File: src/rtl/rf_pkg.sv
// rf_pkg: shared defaults, address-width helper and zero-register index
// for the multi-port register file.
`default_nettype none

package rf_pkg;

  localparam int unsigned c_xlen_def = 32;
  localparam int unsigned c_nreg_def = 32;
  localparam int unsigned c_zero_idx = 0;

  function automatic int unsigned rf_clog2(input int unsigned v);
    int unsigned r;
    r = 0;
    while ((32'd1 << r) < v) r++;
    return r;
  endfunction

endpackage

`default_nettype wire

File: src/rtl/regfile_mp_sb_if.sv
// regfile_mp_sb_if: issue/read/writeback bundle of the register file.
// Revision: 1.0
`default_nettype none

interface regfile_mp_sb_if
  import rf_pkg::*;
#(
  parameter int unsigned XLEN = c_xlen_def,
  parameter int unsigned NREG = c_nreg_def,
  parameter int unsigned NRD  = 2,
  parameter int unsigned NWR  = 2
);
  localparam int unsigned AW = rf_clog2(NREG);

  logic [NRD*AW-1:0]   rd_addr;
  logic [NRD*XLEN-1:0] rd_data;
  logic [NRD-1:0]      rd_busy;
  logic [NWR-1:0]      wr_en;
  logic [NWR*AW-1:0]   wr_addr;
  logic [NWR*XLEN-1:0] wr_data;
  logic                iss_en;
  logic [AW-1:0]       iss_addr;
  logic [NREG-1:0]     busy_vec;

  modport master (
    output rd_addr, wr_en, wr_addr, wr_data, iss_en, iss_addr,
    input  rd_data, rd_busy, busy_vec
  );

  modport slave (
    input  rd_addr, wr_en, wr_addr, wr_data, iss_en, iss_addr,
    output rd_data, rd_busy, busy_vec
  );

endinterface

`default_nettype wire

File: src/rtl/regfile_sb_scoreboard.sv
// regfile_sb_scoreboard: per-register busy bits; issue sets, writeback clears.
// Revision: 1.0
`default_nettype none

module regfile_sb_scoreboard
  import rf_pkg::*;
#(
  parameter int unsigned NREG     = c_nreg_def,
  parameter int unsigned NWR      = 2,
  parameter int unsigned ZERO_REG = 1,
  parameter int unsigned AW       = rf_clog2(NREG)
) (
  input  logic              clk,
  input  logic              rst_n,
  input  logic [NWR-1:0]    i_wr_en,
  input  logic [NWR*AW-1:0] i_wr_addr,
  input  logic              i_iss_en,
  input  logic [AW-1:0]     i_iss_addr,
  output logic [NREG-1:0]   o_busy_vec
);

  logic [NREG-1:0] w_clr;

  always_comb begin
    w_clr = '0;
    for (int j = 0; j < NWR; j++) begin
      if (i_wr_en[j]) w_clr[i_wr_addr[j*AW +: AW]] = 1'b1;
    end
  end

  for (genvar i = 0; i < NREG; i++) begin : g_bit
    if (ZERO_REG != 0 && i == c_zero_idx) begin : g_zero
      assign o_busy_vec[i] = 1'b0;
    end else begin : g_flop
      logic r_busy;
      // A new producer outranks a same-cycle writeback of the old one.
      always_ff @(posedge clk or negedge rst_n) begin
        if (!rst_n) begin
          r_busy <= 1'b0;
        end else if (i_iss_en && i_iss_addr == AW'(i)) begin
          r_busy <= 1'b1;
        end else if (w_clr[i]) begin
          r_busy <= 1'b0;
        end
      end
      assign o_busy_vec[i] = r_busy;
    end
  end

endmodule

`default_nettype wire

File: src/rtl/regfile_mp_sb.sv
// regfile_mp_sb: parametrised multi-port register file with optional
// write-to-read bypass and busy scoreboard. Revision: 1.0
`default_nettype none

module regfile_mp_sb
  import rf_pkg::*;
#(
  parameter int unsigned XLEN     = c_xlen_def,
  parameter int unsigned NREG     = c_nreg_def,
  parameter int unsigned NRD      = 2,
  parameter int unsigned NWR      = 2,
  parameter int unsigned ZERO_REG = 1,
  parameter int unsigned BYPASS   = 1
) (
  input  logic          clk,
  input  logic          rst_n,
  regfile_mp_sb_if.slave bus
);

  localparam int unsigned AW = rf_clog2(NREG);

  logic [NREG-1:0][XLEN-1:0] w_mem;
  logic [NREG-1:0]           w_busy_vec;
  logic [NRD*XLEN-1:0]       w_rd_data;
  logic [NRD-1:0]            w_rd_busy;

  for (genvar i = 0; i < NREG; i++) begin : g_reg
    if (ZERO_REG != 0 && i == c_zero_idx) begin : g_zero
      assign w_mem[i] = '0;
    end else begin : g_store
      logic [XLEN-1:0] r_q;
      // Ports are scanned in ascending order so the highest-index write lands.
      always_ff @(posedge clk or negedge rst_n) begin
        if (!rst_n) begin
          r_q <= '0;
        end else begin
          for (int j = 0; j < NWR; j++) begin
            if (bus.wr_en[j] && bus.wr_addr[j*AW +: AW] == AW'(i)) begin
              r_q <= bus.wr_data[j*XLEN +: XLEN];
            end
          end
        end
      end
      assign w_mem[i] = r_q;
    end
  end

  regfile_sb_scoreboard #(
    .NREG     (NREG),
    .NWR      (NWR),
    .ZERO_REG (ZERO_REG),
    .AW       (AW)
  ) u_scoreboard (
    .clk        (clk),
    .rst_n      (rst_n),
    .i_wr_en    (bus.wr_en),
    .i_wr_addr  (bus.wr_addr),
    .i_iss_en   (bus.iss_en),
    .i_iss_addr (bus.iss_addr),
    .o_busy_vec (w_busy_vec)
  );

  // Forwarding is suppressed under reset because the write will not land.
  always_comb begin
    w_rd_data = '0;
    w_rd_busy = '0;
    for (int k = 0; k < NRD; k++) begin
      w_rd_data[k*XLEN +: XLEN] = w_mem[bus.rd_addr[k*AW +: AW]];
      w_rd_busy[k]              = w_busy_vec[bus.rd_addr[k*AW +: AW]];
      if (BYPASS != 0 && rst_n &&
          !(ZERO_REG != 0 && bus.rd_addr[k*AW +: AW] == AW'(c_zero_idx))) begin
        for (int j = 0; j < NWR; j++) begin
          if (bus.wr_en[j] && bus.wr_addr[j*AW +: AW] == bus.rd_addr[k*AW +: AW]) begin
            w_rd_data[k*XLEN +: XLEN] = bus.wr_data[j*XLEN +: XLEN];
            w_rd_busy[k]              = 1'b0;
          end
        end
      end
    end
  end

  assign bus.rd_data  = w_rd_data;
  assign bus.rd_busy  = w_rd_busy;
  assign bus.busy_vec = w_busy_vec;

endmodule

`default_nettype wire

File: src/flat_wrapper.sv
// flat-port wrapper written by rule: the top's interface ports become plain ports
module regfile_mp_sb_flat import rf_pkg::*;
#(
  parameter int unsigned XLEN     = c_xlen_def,
  parameter int unsigned NREG     = c_nreg_def,
  parameter int unsigned NRD      = 2,
  parameter int unsigned NWR      = 2,
  parameter int unsigned ZERO_REG = 1,
  parameter int unsigned BYPASS   = 1
)
  (clk, rst_n, bus_rd_addr, bus_wr_en, bus_wr_addr, bus_wr_data, bus_iss_en, bus_iss_addr, bus_rd_data, bus_rd_busy, bus_busy_vec);
  regfile_mp_sb_if #(.XLEN(XLEN), .NREG(NREG), .NRD(NRD), .NWR(NWR)) bus_i ();
  input  logic clk;
  input  logic rst_n;
  input wire logic [$bits(bus_i.rd_addr)-1:0] bus_rd_addr;
  input wire logic [$bits(bus_i.wr_en)-1:0] bus_wr_en;
  input wire logic [$bits(bus_i.wr_addr)-1:0] bus_wr_addr;
  input wire logic [$bits(bus_i.wr_data)-1:0] bus_wr_data;
  input wire logic [$bits(bus_i.iss_en)-1:0] bus_iss_en;
  input wire logic [$bits(bus_i.iss_addr)-1:0] bus_iss_addr;
  output wire logic [$bits(bus_i.rd_data)-1:0] bus_rd_data;
  output wire logic [$bits(bus_i.rd_busy)-1:0] bus_rd_busy;
  output wire logic [$bits(bus_i.busy_vec)-1:0] bus_busy_vec;
  assign bus_i.rd_addr = bus_rd_addr;
  assign bus_i.wr_en = bus_wr_en;
  assign bus_i.wr_addr = bus_wr_addr;
  assign bus_i.wr_data = bus_wr_data;
  assign bus_i.iss_en = bus_iss_en;
  assign bus_i.iss_addr = bus_iss_addr;
  assign bus_rd_data = bus_i.rd_data;
  assign bus_rd_busy = bus_i.rd_busy;
  assign bus_busy_vec = bus_i.busy_vec;
  regfile_mp_sb #(.XLEN(XLEN), .NREG(NREG), .NRD(NRD), .NWR(NWR), .ZERO_REG(ZERO_REG), .BYPASS(BYPASS)) u_core (.clk(clk), .rst_n(rst_n), .bus(bus_i));
endmodule
File: config.mk
export PLATFORM = ihp-sg13g2
export DESIGN_NAME = regfile_mp_sb_flat
export DESIGN_NICKNAME = d
export VERILOG_FILES = /design/src/rtl/rf_pkg.sv /design/src/rtl/regfile_mp_sb_if.sv /design/src/rtl/regfile_sb_scoreboard.sv /design/src/rtl/regfile_mp_sb.sv /design/src/flat_wrapper.sv
export SDC_FILE = /design/constraint.sdc
export NUM_CORES = 2
export LEC_CHECK = 0
export BUFFER_PORTS_ARGS = -buffer_cell sg13g2_buf_2
export CORE_MARGIN = 20
export CORE_UTILIZATION = 41
export CTS_CLUSTER_SIZE = 8
export DETAILED_ROUTE_END_ITERATION = 12
export PLACE_DENSITY = 0.57
export SLEW_MARGIN = 20
export SYNTH_ARGS = -nofsm -noshare
export SYNTH_HDL_FRONTEND = slang
export SYNTH_SLANG_ARGS = --single-unit
File: constraint.sdc
create_clock -name clk -period 4.1 [get_ports clk]
set_input_delay 1.23 -clock clk [delete_from_list [all_inputs] [get_ports clk]]
set_output_delay 1.23 -clock clk [all_outputs]
set_load 0.01 [all_outputs]
File: ihp-sg13g2_excerpts/config.mk
# Excerpt of ihp-sg13g2/config.mk
# A value set with ?= is a default, which the design's own settings replace.
export DONT_USE_CELLS += \
sg13g2_lgcp_1 \
sg13g2_sighold \
sg13g2_slgcp_1 \
sg13g2_dfrbp_2
export CORE_MARGIN ?= 17.5
export PLACE_DENSITY ?= 0.65
export MIN_ROUTING_LAYER    ?= Metal2
export MAX_ROUTING_LAYER    ?= Metal5
File: ihp-sg13g2_excerpts/tech.lef
# Excerpt of ihp-sg13g2/lef/sg13g2_tech.lef
LAYER Metal1
  TYPE ROUTING ;
  DIRECTION HORIZONTAL ;
  PITCH 0.42 ;
  WIDTH 0.16 ;
END Metal1
LAYER Metal2
  TYPE ROUTING ;
  DIRECTION VERTICAL ;
  PITCH 0.48 ;
  WIDTH 0.20 ;
END Metal2
LAYER Metal3
  TYPE ROUTING ;
  DIRECTION HORIZONTAL ;
  PITCH 0.42 ;
  WIDTH 0.20 ;
END Metal3
LAYER Metal4
  TYPE ROUTING ;
  DIRECTION VERTICAL ;
  PITCH 0.48 ;
  WIDTH 0.20 ;
END Metal4
LAYER Metal5
  TYPE ROUTING ;
  DIRECTION HORIZONTAL ;
  PITCH 0.42 ;
  WIDTH 0.20 ;
END Metal5
# Excerpt of ihp-sg13g2/lef/sg13g2_stdcell.lef
SITE CoreSite
  CLASS CORE ;
  SIZE 0.48 BY 3.78 ;
END CoreSite
File: ihp-sg13g2_excerpts/setRC.tcl
# Excerpt of ihp-sg13g2/setRC.tcl
# kohm/um and pF/um, for estimates until the routed wires are extracted.
set_layer_rc -layer Metal2 -resistance 2.53519E-03 -capacitance 1.69121E-04
set_layer_rc -layer Metal3 -resistance 1.54329E-03 -capacitance 1.82832E-04
set_layer_rc -layer Metal4 -resistance 6.31424E-04 -capacitance 1.66454E-04
set_layer_rc -layer Metal5 -resistance 6.84051E-04 -capacitance 8.57431E-05
set_wire_rc -signal -resistance 2.07259E-03 -capacitance 1.73072E-04
set_wire_rc -clock -resistance 2.48603E-03 -capacitance 1.44812E-04
File: ihp-sg13g2_excerpts/cells.lib
/* An excerpt, not the whole library; the values are those that the flow read. Cells: for some kinds
   of gate, the type with the most instances after synthesis. Some cells of the worst setup path
   after layout are included. Delay tables are given for some arcs of that path, cut to the rows and
   columns near its slews and loads. Of an arc's conditions, only those that set its delay on the
   path are kept. Further tables are examples, with their first few index points only. Everything
   else is left out. */
/* ihp-sg13g2/lib/sg13g2_stdcell_typ_1p20V_25C.lib */
library (sg13g2_stdcell_typ_1p20V_25C) {
  delay_model : table_lookup;
  capacitive_load_unit (1,pf);
  leakage_power_unit : "1pW";
  time_unit : "1ns";
  voltage_unit : "1V";
  nom_temperature : 25;
  nom_voltage : 1.2;
  operating_conditions (sg13g2_stdcell_typ_1p20V_25C) {
    process : 1;
    temperature : 25;
    voltage : 1.2;
  }
  lu_table_template (TIMING_DELAY_7x7ds1) {
    variable_1 : input_net_transition;
    variable_2 : total_output_net_capacitance;
  }
  power_lut_template (passive_POWER_7x1ds1) {
    variable_1 : input_transition_time;
  }
  cell (sg13g2_a21oi_1) {
    area : 9.072;
    cell_leakage_power : 114.477;
    pin (Y) {
      direction : "output";
      function : "!((A1*A2)+B1)";
    }
    pin (A1) {
      direction : "input";
      capacitance : 0.00301392;
      rise_capacitance : 0.00298592;
      fall_capacitance : 0.00304192;
    }
    pin (A2) {
      direction : "input";
      capacitance : 0.00304949;
      rise_capacitance : 0.00309582;
      fall_capacitance : 0.00300316;
    }
    pin (B1) {
      direction : "input";
      capacitance : 0.00287829;
      rise_capacitance : 0.0029488;
      fall_capacitance : 0.00280779;
    }
  }
  cell (sg13g2_a221oi_1) {
    area : 14.5152;
    pin (Y) {
      direction : "output";
      function : "!((A1*A2)+(B1*B2)+C1)";
      timing () {
        related_pin : "A2";
        timing_sense : negative_unate;
        timing_type : combinational;
        when : "(A1 * B1 * !B2 * !C1)";
        cell_rise (TIMING_DELAY_7x7ds1) {
          index_1 ("0.0186, 0.0966, 0.174");
          index_2 ("0.001, 0.0234");
          values ( \
            "0.118621, 0.318279", \
            "0.148888, 0.349803", \
            "0.16945, 0.373222" \
          );
        }
      }
    }
    pin (A1) {
      direction : "input";
      capacitance : 0.00296655;
      rise_capacitance : 0.00294125;
      fall_capacitance : 0.00299185;
    }
    pin (A2) {
      direction : "input";
      capacitance : 0.00300247;
      rise_capacitance : 0.00305076;
      fall_capacitance : 0.00295419;
    }
    pin (B1) {
      direction : "input";
      capacitance : 0.00292453;
      rise_capacitance : 0.00291621;
      fall_capacitance : 0.00293285;
    }
    pin (B2) {
      direction : "input";
      capacitance : 0.00302059;
      rise_capacitance : 0.00308525;
      fall_capacitance : 0.00295594;
    }
    pin (C1) {
      direction : "input";
      capacitance : 0.0028559;
      rise_capacitance : 0.00293337;
      fall_capacitance : 0.00277843;
    }
  }
  cell (sg13g2_buf_2) {
    area : 9.072;
    pin (X) {
      direction : "output";
      function : "A";
      timing () {
        related_pin : "A";
        timing_sense : positive_unate;
        timing_type : combinational;
        cell_fall (TIMING_DELAY_7x7ds1) {
          index_1 ("0.0186, 0.0966");
          index_2 ("0.001, 0.0468");
          values ( \
            "0.0610477, 0.122568", \
            "0.0973287, 0.160149" \
          );
        }
      }
    }
    pin (A) {
      direction : "input";
      capacitance : 0.00261926;
      rise_capacitance : 0.002663;
      fall_capacitance : 0.00257552;
    }
  }
  cell (sg13g2_buf_4) {
    area : 14.5152;
    pin (X) {
      direction : "output";
      function : "A";
      timing () {
        related_pin : "A";
        timing_sense : positive_unate;
        timing_type : combinational;
        cell_rise (TIMING_DELAY_7x7ds1) {
          index_1 ("0.0186, 0.0966");
          index_2 ("0.001, 0.0936");
          values ( \
            "0.0708627, 0.146472", \
            "0.112562, 0.189354" \
          );
        }
      }
    }
    pin (A) {
      direction : "input";
      capacitance : 0.00370215;
      rise_capacitance : 0.0038592;
      fall_capacitance : 0.00354511;
    }
  }
  cell (sg13g2_dfrbpq_1) {
    area : 48.9888;
    cell_leakage_power : 510.516;
    pin (Q) {
      direction : "output";
      function : "IQ";
    }
    pin (CLK) {
      direction : "input";
      capacitance : 0.00276968;
      rise_capacitance : 0.00296935;
      fall_capacitance : 0.00253673;
      internal_power () {
        rise_power (passive_POWER_7x1ds1) {
          index_1 ("0.0186, 0.0966, 0.174");
          values ( \
            "0.0110468, 0.0106605, 0.0106869" \
          );
        }
      }
    }
    pin (D) {
      direction : "input";
      capacitance : 0.00141962;
      rise_capacitance : 0.00140953;
      fall_capacitance : 0.00142972;
    }
    pin (RESET_B) {
      direction : "input";
      capacitance : 0.00508666;
      rise_capacitance : 0.00509659;
      fall_capacitance : 0.00507838;
    }
    ff (IQ,IQN) {
      clear : "RESET_B'";
      clocked_on : "CLK";
      next_state : "D";
    }
  }
  cell (sg13g2_mux2_1) {
    area : 18.144;
    pin (X) {
      direction : "output";
      function : "(!S*A0)+(S*A1)";
      timing () {
        related_pin : "S";
        timing_sense : negative_unate;
        timing_type : combinational;
        when : "(A0 * !A1)";
        cell_fall (TIMING_DELAY_7x7ds1) {
          index_1 ("0.0966, 0.174");
          index_2 ("0.001, 0.0234");
          values ( \
            "0.171992, 0.237997", \
            "0.193266, 0.259153" \
          );
        }
      }
    }
    pin (A0) {
      direction : "input";
      capacitance : 0.00278055;
      rise_capacitance : 0.00282301;
      fall_capacitance : 0.00273808;
    }
    pin (A1) {
      direction : "input";
      capacitance : 0.00288461;
      rise_capacitance : 0.0029269;
      fall_capacitance : 0.00284232;
    }
    pin (S) {
      direction : "input";
      capacitance : 0.00505031;
      rise_capacitance : 0.00509659;
      fall_capacitance : 0.00500403;
    }
  }
  cell (sg13g2_nand3_1) {
    area : 9.072;
    pin (Y) {
      direction : "output";
      function : "!(A*B*C)";
      timing () {
        related_pin : "A";
        timing_sense : negative_unate;
        timing_type : combinational;
        cell_fall (TIMING_DELAY_7x7ds1) {
          index_1 ("0.0966, 0.174");
          index_2 ("0.0234, 0.039");
          values ( \
            "0.217081, 0.310674", \
            "0.252329, 0.347774" \
          );
        }
      }
    }
    pin (A) {
      direction : "input";
      capacitance : 0.00287977;
      rise_capacitance : 0.00291574;
      fall_capacitance : 0.0028438;
    }
    pin (B) {
      direction : "input";
      capacitance : 0.00300949;
      rise_capacitance : 0.00311491;
      fall_capacitance : 0.00290407;
    }
    pin (C) {
      direction : "input";
      capacitance : 0.00297917;
      rise_capacitance : 0.00310025;
      fall_capacitance : 0.00285809;
    }
  }
  cell (sg13g2_o21ai_1) {
    area : 9.072;
    cell_leakage_power : 126.64;
    pin (Y) {
      direction : "output";
      function : "!((A1+A2)*B1)";
      timing () {
        related_pin : "A2";
        timing_sense : negative_unate;
        timing_type : combinational;
        cell_fall (TIMING_DELAY_7x7ds1) {
          index_1 ("0.0186, 0.0966");
          index_2 ("0.001, 0.0234, 0.039");
          values ( \
            "0.0393224, 0.133673, 0.19786", \
            "0.0625656, 0.168741, 0.233757" \
          );
        }
      }
    }
    pin (A1) {
      direction : "input";
      capacitance : 0.00337155;
      rise_capacitance : 0.00346418;
      fall_capacitance : 0.00327892;
    }
    pin (A2) {
      direction : "input";
      capacitance : 0.0033406;
      rise_capacitance : 0.00352754;
      fall_capacitance : 0.00315366;
    }
    pin (B1) {
      direction : "input";
      capacitance : 0.00320963;
      rise_capacitance : 0.00329962;
      fall_capacitance : 0.00311964;
    }
  }
}
==> Word level (Yosys, flattened, before mapping) <==
Index checks and enable logic that the tools add are counted.
{ "word_totals": {"memories": 0, "register_bits": 1023, "mem_bits_rw": 0, "latch_bits": 0, "out_inout_bits": 98, "word_cells": 483, "input_bits": 94, "mem_bits_ro": 0} }
{ "op_classes": {"reduce_logical": 167, "add_sub_neg": 0, "shifts": 0, "multipliers": 0, "n_eq_ne": 97, "n_mux": 150, "div": 0, "n_lt_le_gt_ge": 6, "n_bitwise": 1} }
{ "op_table": {"columns": ["cell", "count"], "rows": [
  ["$mux 32", 72],
  ["$bmux 32 s5", 2],
  ["$eq 5x5->1 const B", 48],
  ["$reduce_bool 2->1", 62],
  ["$eq 5x4->1 const B", 24],
  ["$logic_and 1x1->1", 101],
  ["$mux 1", 72],
  ["$eq 5x3->1 const B", 12],
  ["$or 32x32->32", 1],
  ["$eq 5x2->1 const B", 6],
  ["$lt 5x6->1 const B", 4],
  ["$eq 5x5->1", 4],
  ["$eq 5x1->1 const B", 3],
  ["$bmux 1 s5", 2],
  ["$demux 1 s5", 2],
  ["$ge 5x1->1 const B", 2],
  ["$logic_not 5->1", 2],
  ["$logic_not 1->1", 2]
]} }

==> Logic depth before layout (Yosys ltp) <==
{ "logic_depth": {"ltp_word": 9, "ltp_mapped": 12, "ltp_nobuf": 6} }

==> Modules after synthesis <==
From an unflattened synthesis, not the netlist that was laid out.
{ "hier_totals": {"hier_cells": 8353, "area_unflattened_um2": 130532.0} }
{ "modules_own_cells": {"columns": ["module", "seq_area_each_um2", "cells_each", "n_inst", "area_each_um2"], "rows": [
  ["regfile_mp_sb", 48596.9, 8113, 1, 127117.3],
  ["regfile_sb_scoreboard", 1518.7, 240, 1, 3414.7]
]} }

==> Worst setup path after synthesis <==
OpenSTA, ideal clock, no wires.
{ "synth_path": {"kind": "in2out", "from": "input port bus_rd_addr[4]", "to": "output port bus_rd_data[12]", "stages": 9, "path_slack_ns": 0.562, "arrival_ns": 2.308, "path_buffers": 4, "required_ns": 2.870, "cell_sequence": "buf_8 buf_16 xor2_1 nor4_2 nand3_1 a221oi_1 buf_8 buf_8 mux2_1"} }
{ "synth_via": {"elab_chain_len": 5, "elab_cells_between_ends": 12, "classes_between": "2 x eq/ne; 5 x mux; 5 x reduce/logical"} }
{ "synth_lines": {"columns": ["element", "line_no", "source"], "rows": [
  ["start: declaration", "flat_wrapper.sv:15", "input wire logic [$bits(bus_i.rd_addr)-1:0] bus_rd_addr;"],
  ["$bmux 32 s5 or $eq 5x5->1 (tied branches)", "regfile_mp_sb.sv:68, regfile_mp_sb.sv:73", null],
  ["$mux 32 (not written as such) or $logic_and 1x1->1 (tied branches)", "regfile_mp_sb.sv:68, regfile_mp_sb.sv:73", null],
  ["$mux 32 (2 in series)", "regfile_mp_sb.sv:73", "if (bus.wr_en[j] && bus.wr_addr[j*AW +: AW] == bus.rd_addr[k*AW +: AW]) begin"],
  ["$mux 32 (*)", "regfile_mp_sb.sv:70", "if (BYPASS != 0 && rst_n &&"],
  ["end: declaration", "flat_wrapper.sv:21", "output wire logic [$bits(bus_i.rd_data)-1:0] bus_rd_data;"]
]} }
Mark *: on every way between the ends. The rest lies on a longest branch, timed or not. The select of a mux whose other input is x is not followed.

==> Worst setup path in the final report <==
{ "layout_path": {"from": "input port bus_rd_addr[6]", "to": "output port bus_rd_data[53]"} }
The elaborated chain is that of the path after synthesis.

==> Cells and area after synthesis, for the excerpt's cell types <==
{ "synth_cell_usage": {"columns": ["cell_type", "count", "total_area_um2"], "rows": [
  ["a21oi_1", 1571, 14252.1],
  ["dfrbpq_1", 1023, 50115.5],
  ["o21ai_1", 719, 6522.8],
  ["mux2_1", 349, 6332.3],
  ["buf_2", 290, 2630.9],
  ["buf_4", 227, 3295.0],
  ["a221oi_1", 131, 1901.5],
  ["nand3_1", 91, 825.6],
  ["other types (30)", 3651, 43638.0],
  ["total", 8052, 129513.6]
]} }

==> Worst setup path after layout, arc by arc <==
With extracted wires. A load is pins plus wire; the timer also models wire resistance, so a delay can differ from the table's value at that load.
{ "layout_launch": {"kind": "in2out", "port_arrival_ns": 1.2300} }
{ "layout_arcs": {"columns": ["cell_type", "arc", "edges", "wire_delay_in_ns", "input_transition_ns", "load_pF", "arc_delay_ns", "out_arrival_ns"], "rows": [
  ["buf_16", "A to X", "rise to rise", 0.0019, 0.0039, 0.1128, 0.0679, 1.2998],
  ["buf_2", "A to X", "rise to rise", 0.0038, 0.0406, 0.0772, 0.1790, 1.4826],
  ["buf_8", "A to X", "rise to rise", 0.0009, 0.1630, 0.0630, 0.1389, 1.6224],
  ["buf_1", "A to X", "rise to rise", 0.0006, 0.0483, 0.0283, 0.1415, 1.7644],
  ["mux2_1", "S to X", "rise to fall", 0.0011, 0.1214, 0.0075, 0.1980, 1.9635],
  ["a221oi_1", "A2 to Y", "fall to rise", 0.0001, 0.0468, 0.0079, 0.1912, 2.1548],
  ["nand3_1", "A to Y", "rise to fall", 0.0001, 0.1624, 0.0273, 0.2703, 2.4252],
  ["nand3_1", "A to Y", "fall to rise", 0.0011, 0.2494, 0.0082, 0.1082, 2.5345],
  ["buf_4", "A to X", "rise to rise", 0.0001, 0.0860, 0.0360, 0.1350, 2.6696],
  ["o21ai_1", "A2 to Y", "rise to fall", 0.0021, 0.0528, 0.0070, 0.0761, 2.7478],
  ["buf_2", "A to X", "fall to fall", 0.0001, 0.0700, 0.0205, 0.1112, 2.8591]
]} }
{ "layout_path_end": {"arrival_ns": 2.8596, "required_ns": 2.8700, "path_slack_ns": 0.0104} }

==> reports/metrics.cfg <==
[floorplan]
core_um2 = 312000
pin_count = 192
die_h_um = 602
start_util = 0.415
die_area_um2 = 362000
nWellTaps = 0
die_w_um = 602
placementRows = 147

[sta]
whs_ps = 318
finalHoldViolCount = 0
setup_viol = 0
fin_skew_ps = 0
fin_ws_ps = 10.4
finalMaxSlewViolations = 0
max-slew-margin-rel = 0.587
finalCriticalPeriod_ps = 4090
drv_fanout = 1
rsz0062_at_grt = yes
max_freq_ghz = 0.245
fin_crit_sh = 0.997
tightest_slew_ps = 1040

[synth]
ys_seq_elements = 1023
synth_area_leaders = dfrbpq_1 39%, a21oi_1 11%, mux4_1 10%, o21ai_1 5.0%, mux2_1 4.9%
synth_cell_type_count = 38
syn_nets = 8146
avgSynthCellArea_um2 = 16.1
synth_area_um2 = 130000
yosysTopAreaCell = dfrbpq_1
synthCells = 8052
synth_top_area_share = 0.387
seq_area_frac_synth = 0.387
ys.warnings.count = 1

[worst_setup_path]
crit_chain = buf_16, buf_2, buf_8, buf_1, mux2_1, a221oi_1, nand3_1, nand3_1, buf_4, o21ai_1, buf_2
arrival_ps = 2860
critical_path.startpoint = bus_rd_addr[6]
critPathKind = in -> out
r2r_start = u_core.g_reg[27].g_store.r_q[1]$_DFFE_PN0P_
worst_ep_required_time_ps = 2870
critPathTopFamily = buffers and inverters
crit_path_end_kind = primary output
start_kind = primary input
critPathMaxFanout = 8
slowest_stage = nand3_1
cp_num_buf_inv = 6
slowest_delay_ps = 270
crit_cells = 11
reg2reg_depth = 3

[finish]
final_layout_size_suffix_gt1_frac = 0.110
nets = 9216
final_util = 0.463
area_delta_synth_final_pct = 11.5
n_antenna_cell = 0

[clock_tree]
cts_buffers = 177
cts.path.max_buffers = 4
ctsHtreeMaxLevel = 5
cts_tree = built
insertion_delay_ps = 440
cts_root_buf = buf_16
cts.clk_slew.worst_paths_ps = 20
clock_sinks = 1023

[global_route]
track_usage = 0.157
grt.metal3_usage = 0.286
overflow = 0
globalRoutemetal2Util = 0.326
grt_pass1_vias = 65376
grt_pass1_wl_um = 621000
antenna_found_initial = 3
grt_start_max_net_pins = 17
busiest_layer = Metal2
gr-usage-metal4 = 0.0150

[drt]
drt-wirelength-per-cell_um = 50.3
antenna_left = 0
viasPerCell = 7.61
finalWirelength_um = 458000
first_pass_iters = 8
dr_total_vias = 69406
drt_iter0_markers = 5959
drcViolationCount = 0

[hold_path]
worstHoldPathType = reg -> reg
holdPathStages = 2
hold_start = u_core.u_scoreboard.g_bit[22].g_flop.r_busy$_DFFE_PN0P_

[power_and_ir_drop]
ir_drop_v = 0.00538
total_leakage_power_uw = 11.4
p_per_area_nw_per_um2 = 239

[job]
drv_cap = 0

[placed_design]
globalplace.congestion = 0.597
place_ws_ps = -433
dp_hpwl_um = 363000
io_buffer_count = 190

[run_status]
violations = fanout limit
outcome = complete, but fails checks

synthesized netlist by cell type:
cell / count
nand3b_1: 7
buf_16: 14
inv_1: 23
xor2_1: 16
a22oi_1: 99
a221oi_1: 131
buf_2: 290
nand3_1: 91
nand2b_1: 125
buf_1: 402
a21o_1: 13
tielo: 1
and2_1: 424
nor3_1: 29
dfrbpq_1: 1023
or3_1: 2
o21ai_1: 719
buf_8: 156
nor4_2: 4
buf_4: 227
and4_1: 3
mux4_1: 351
or4_1: 3
nor3_2: 3
a21oi_1: 1571
xnor2_1: 4
inv_4: 1
or2_1: 16
nor2_2: 23
nor2_1: 543
inv_2: 2
nor4_1: 10
and3_1: 5
mux2_1: 349
nor2b_1: 671
nand4_1: 13
nand2_1: 682
nor2b_2: 6
metal layers:
metal   up-vias  routed length [um]
Metal4      275               35200
Metal1    31362                   -
Metal3     3901              228000
Metal2    33868              189000
Metal5        -                6220
through the flow:
step           power [uW]  setup TNS, ps  area [um2]  cells
2_1_floorplan       22200              0      130000   8052
3_3_place_gp        24400          -7520      135000   8917
3_5_place_dp        24600          -6550      135000   8917
4_1_cts             34200              0      144000   9107
5_1_grt             35400           -429      144000   9121
6_report            34600              0      144000   9121
layout make-up:
class / count / area, um2
clock buffers: 177 / 8030
tie cells: 1 / 7.26
repair buffers: 1980 / 19900
inverters: 26 / 158
clock inverters: 1 / 5.44
multi-input cells: 5913 / 66200
flip-flops and latches: 1023 / 50100
fillers: 18303 / 168000
path summary, 6_finish.rpt:
path	endpoint	slack (ps)
worst max-delay path	bus_rd_data[53]	10
worst min-delay path	u_core.u_scoreboard.g_bit[22].g_flop.r_busy$_DFFE_PN0P_	320
worst max register to register	u_core.g_reg[27].g_store.r_q[1]$_DFFE_PN0P_	3370
worst min register to register	u_core.u_scoreboard.g_bit[22].g_flop.r_busy$_DFFE_PN0P_	320
max in group asynchronous	u_core.g_reg[21].g_store.r_q[10]$_DFFE_PN0P_	790
min in group asynchronous	u_core.g_reg[30].g_store.r_q[27]$_DFFE_PN0P_	1360
timing repair:
item	in CTS	in global routing
gates resized for setup	81	64
hold buffers	0	0
setup buffers	14	18
pin swaps	22	33
setup endpoints to repair	56	47
report_power, final:
| group | switching (uW) | internal (uW) |
|---|---|---|
| Combinational | 3060 | 3480 |
| Clock | 3450 | 6290 |
| Sequential | 1500 | 16800 |
tightest hold or removal path, cell delays in order, from the launching register on:
cell and delay [ps]:
dfrbpq_1 190, nand2_1 50, o21ai_1 40
registers in the layout, indices dropped and copies added (netlist names):
register and cells:
u_core.g.g_store.r_q 992, u_core.u_scoreboard.g_bit.g_flop.r_busy 31
logic make-up (layout without fill, tap and decap cells):
family                    count (synthesis)  count (layout)  share of synthesized area
AOI/OAI and AO/OA                      2533            2533                      0.185
xor gates and xnor gates                 20              20                    0.00224
buffers and inverters                  1115            2184                      0.103
DFF                                    1023            1023                      0.387
muxes                                   700             700                      0.152
other                                     1               1                  0.0000560
and+or+nand+nor                        2660            2660                      0.171
cells in the final DEF, fill, tap and decap left out, drive strengths merged, types with 27 or more instances in the layout:
cell type / instances
o21ai: 719
nor2: 566
nand2: 682
and2: 424
buf: 2157
inv: 27
nor2b: 677
a221oi: 131
nor3: 32
a21oi: 1571
mux2: 349
nand3: 91
mux4: 351
a22oi: 99
nand2b: 125
dfrbpq: 1023
(Power assumes the default switching activity.)
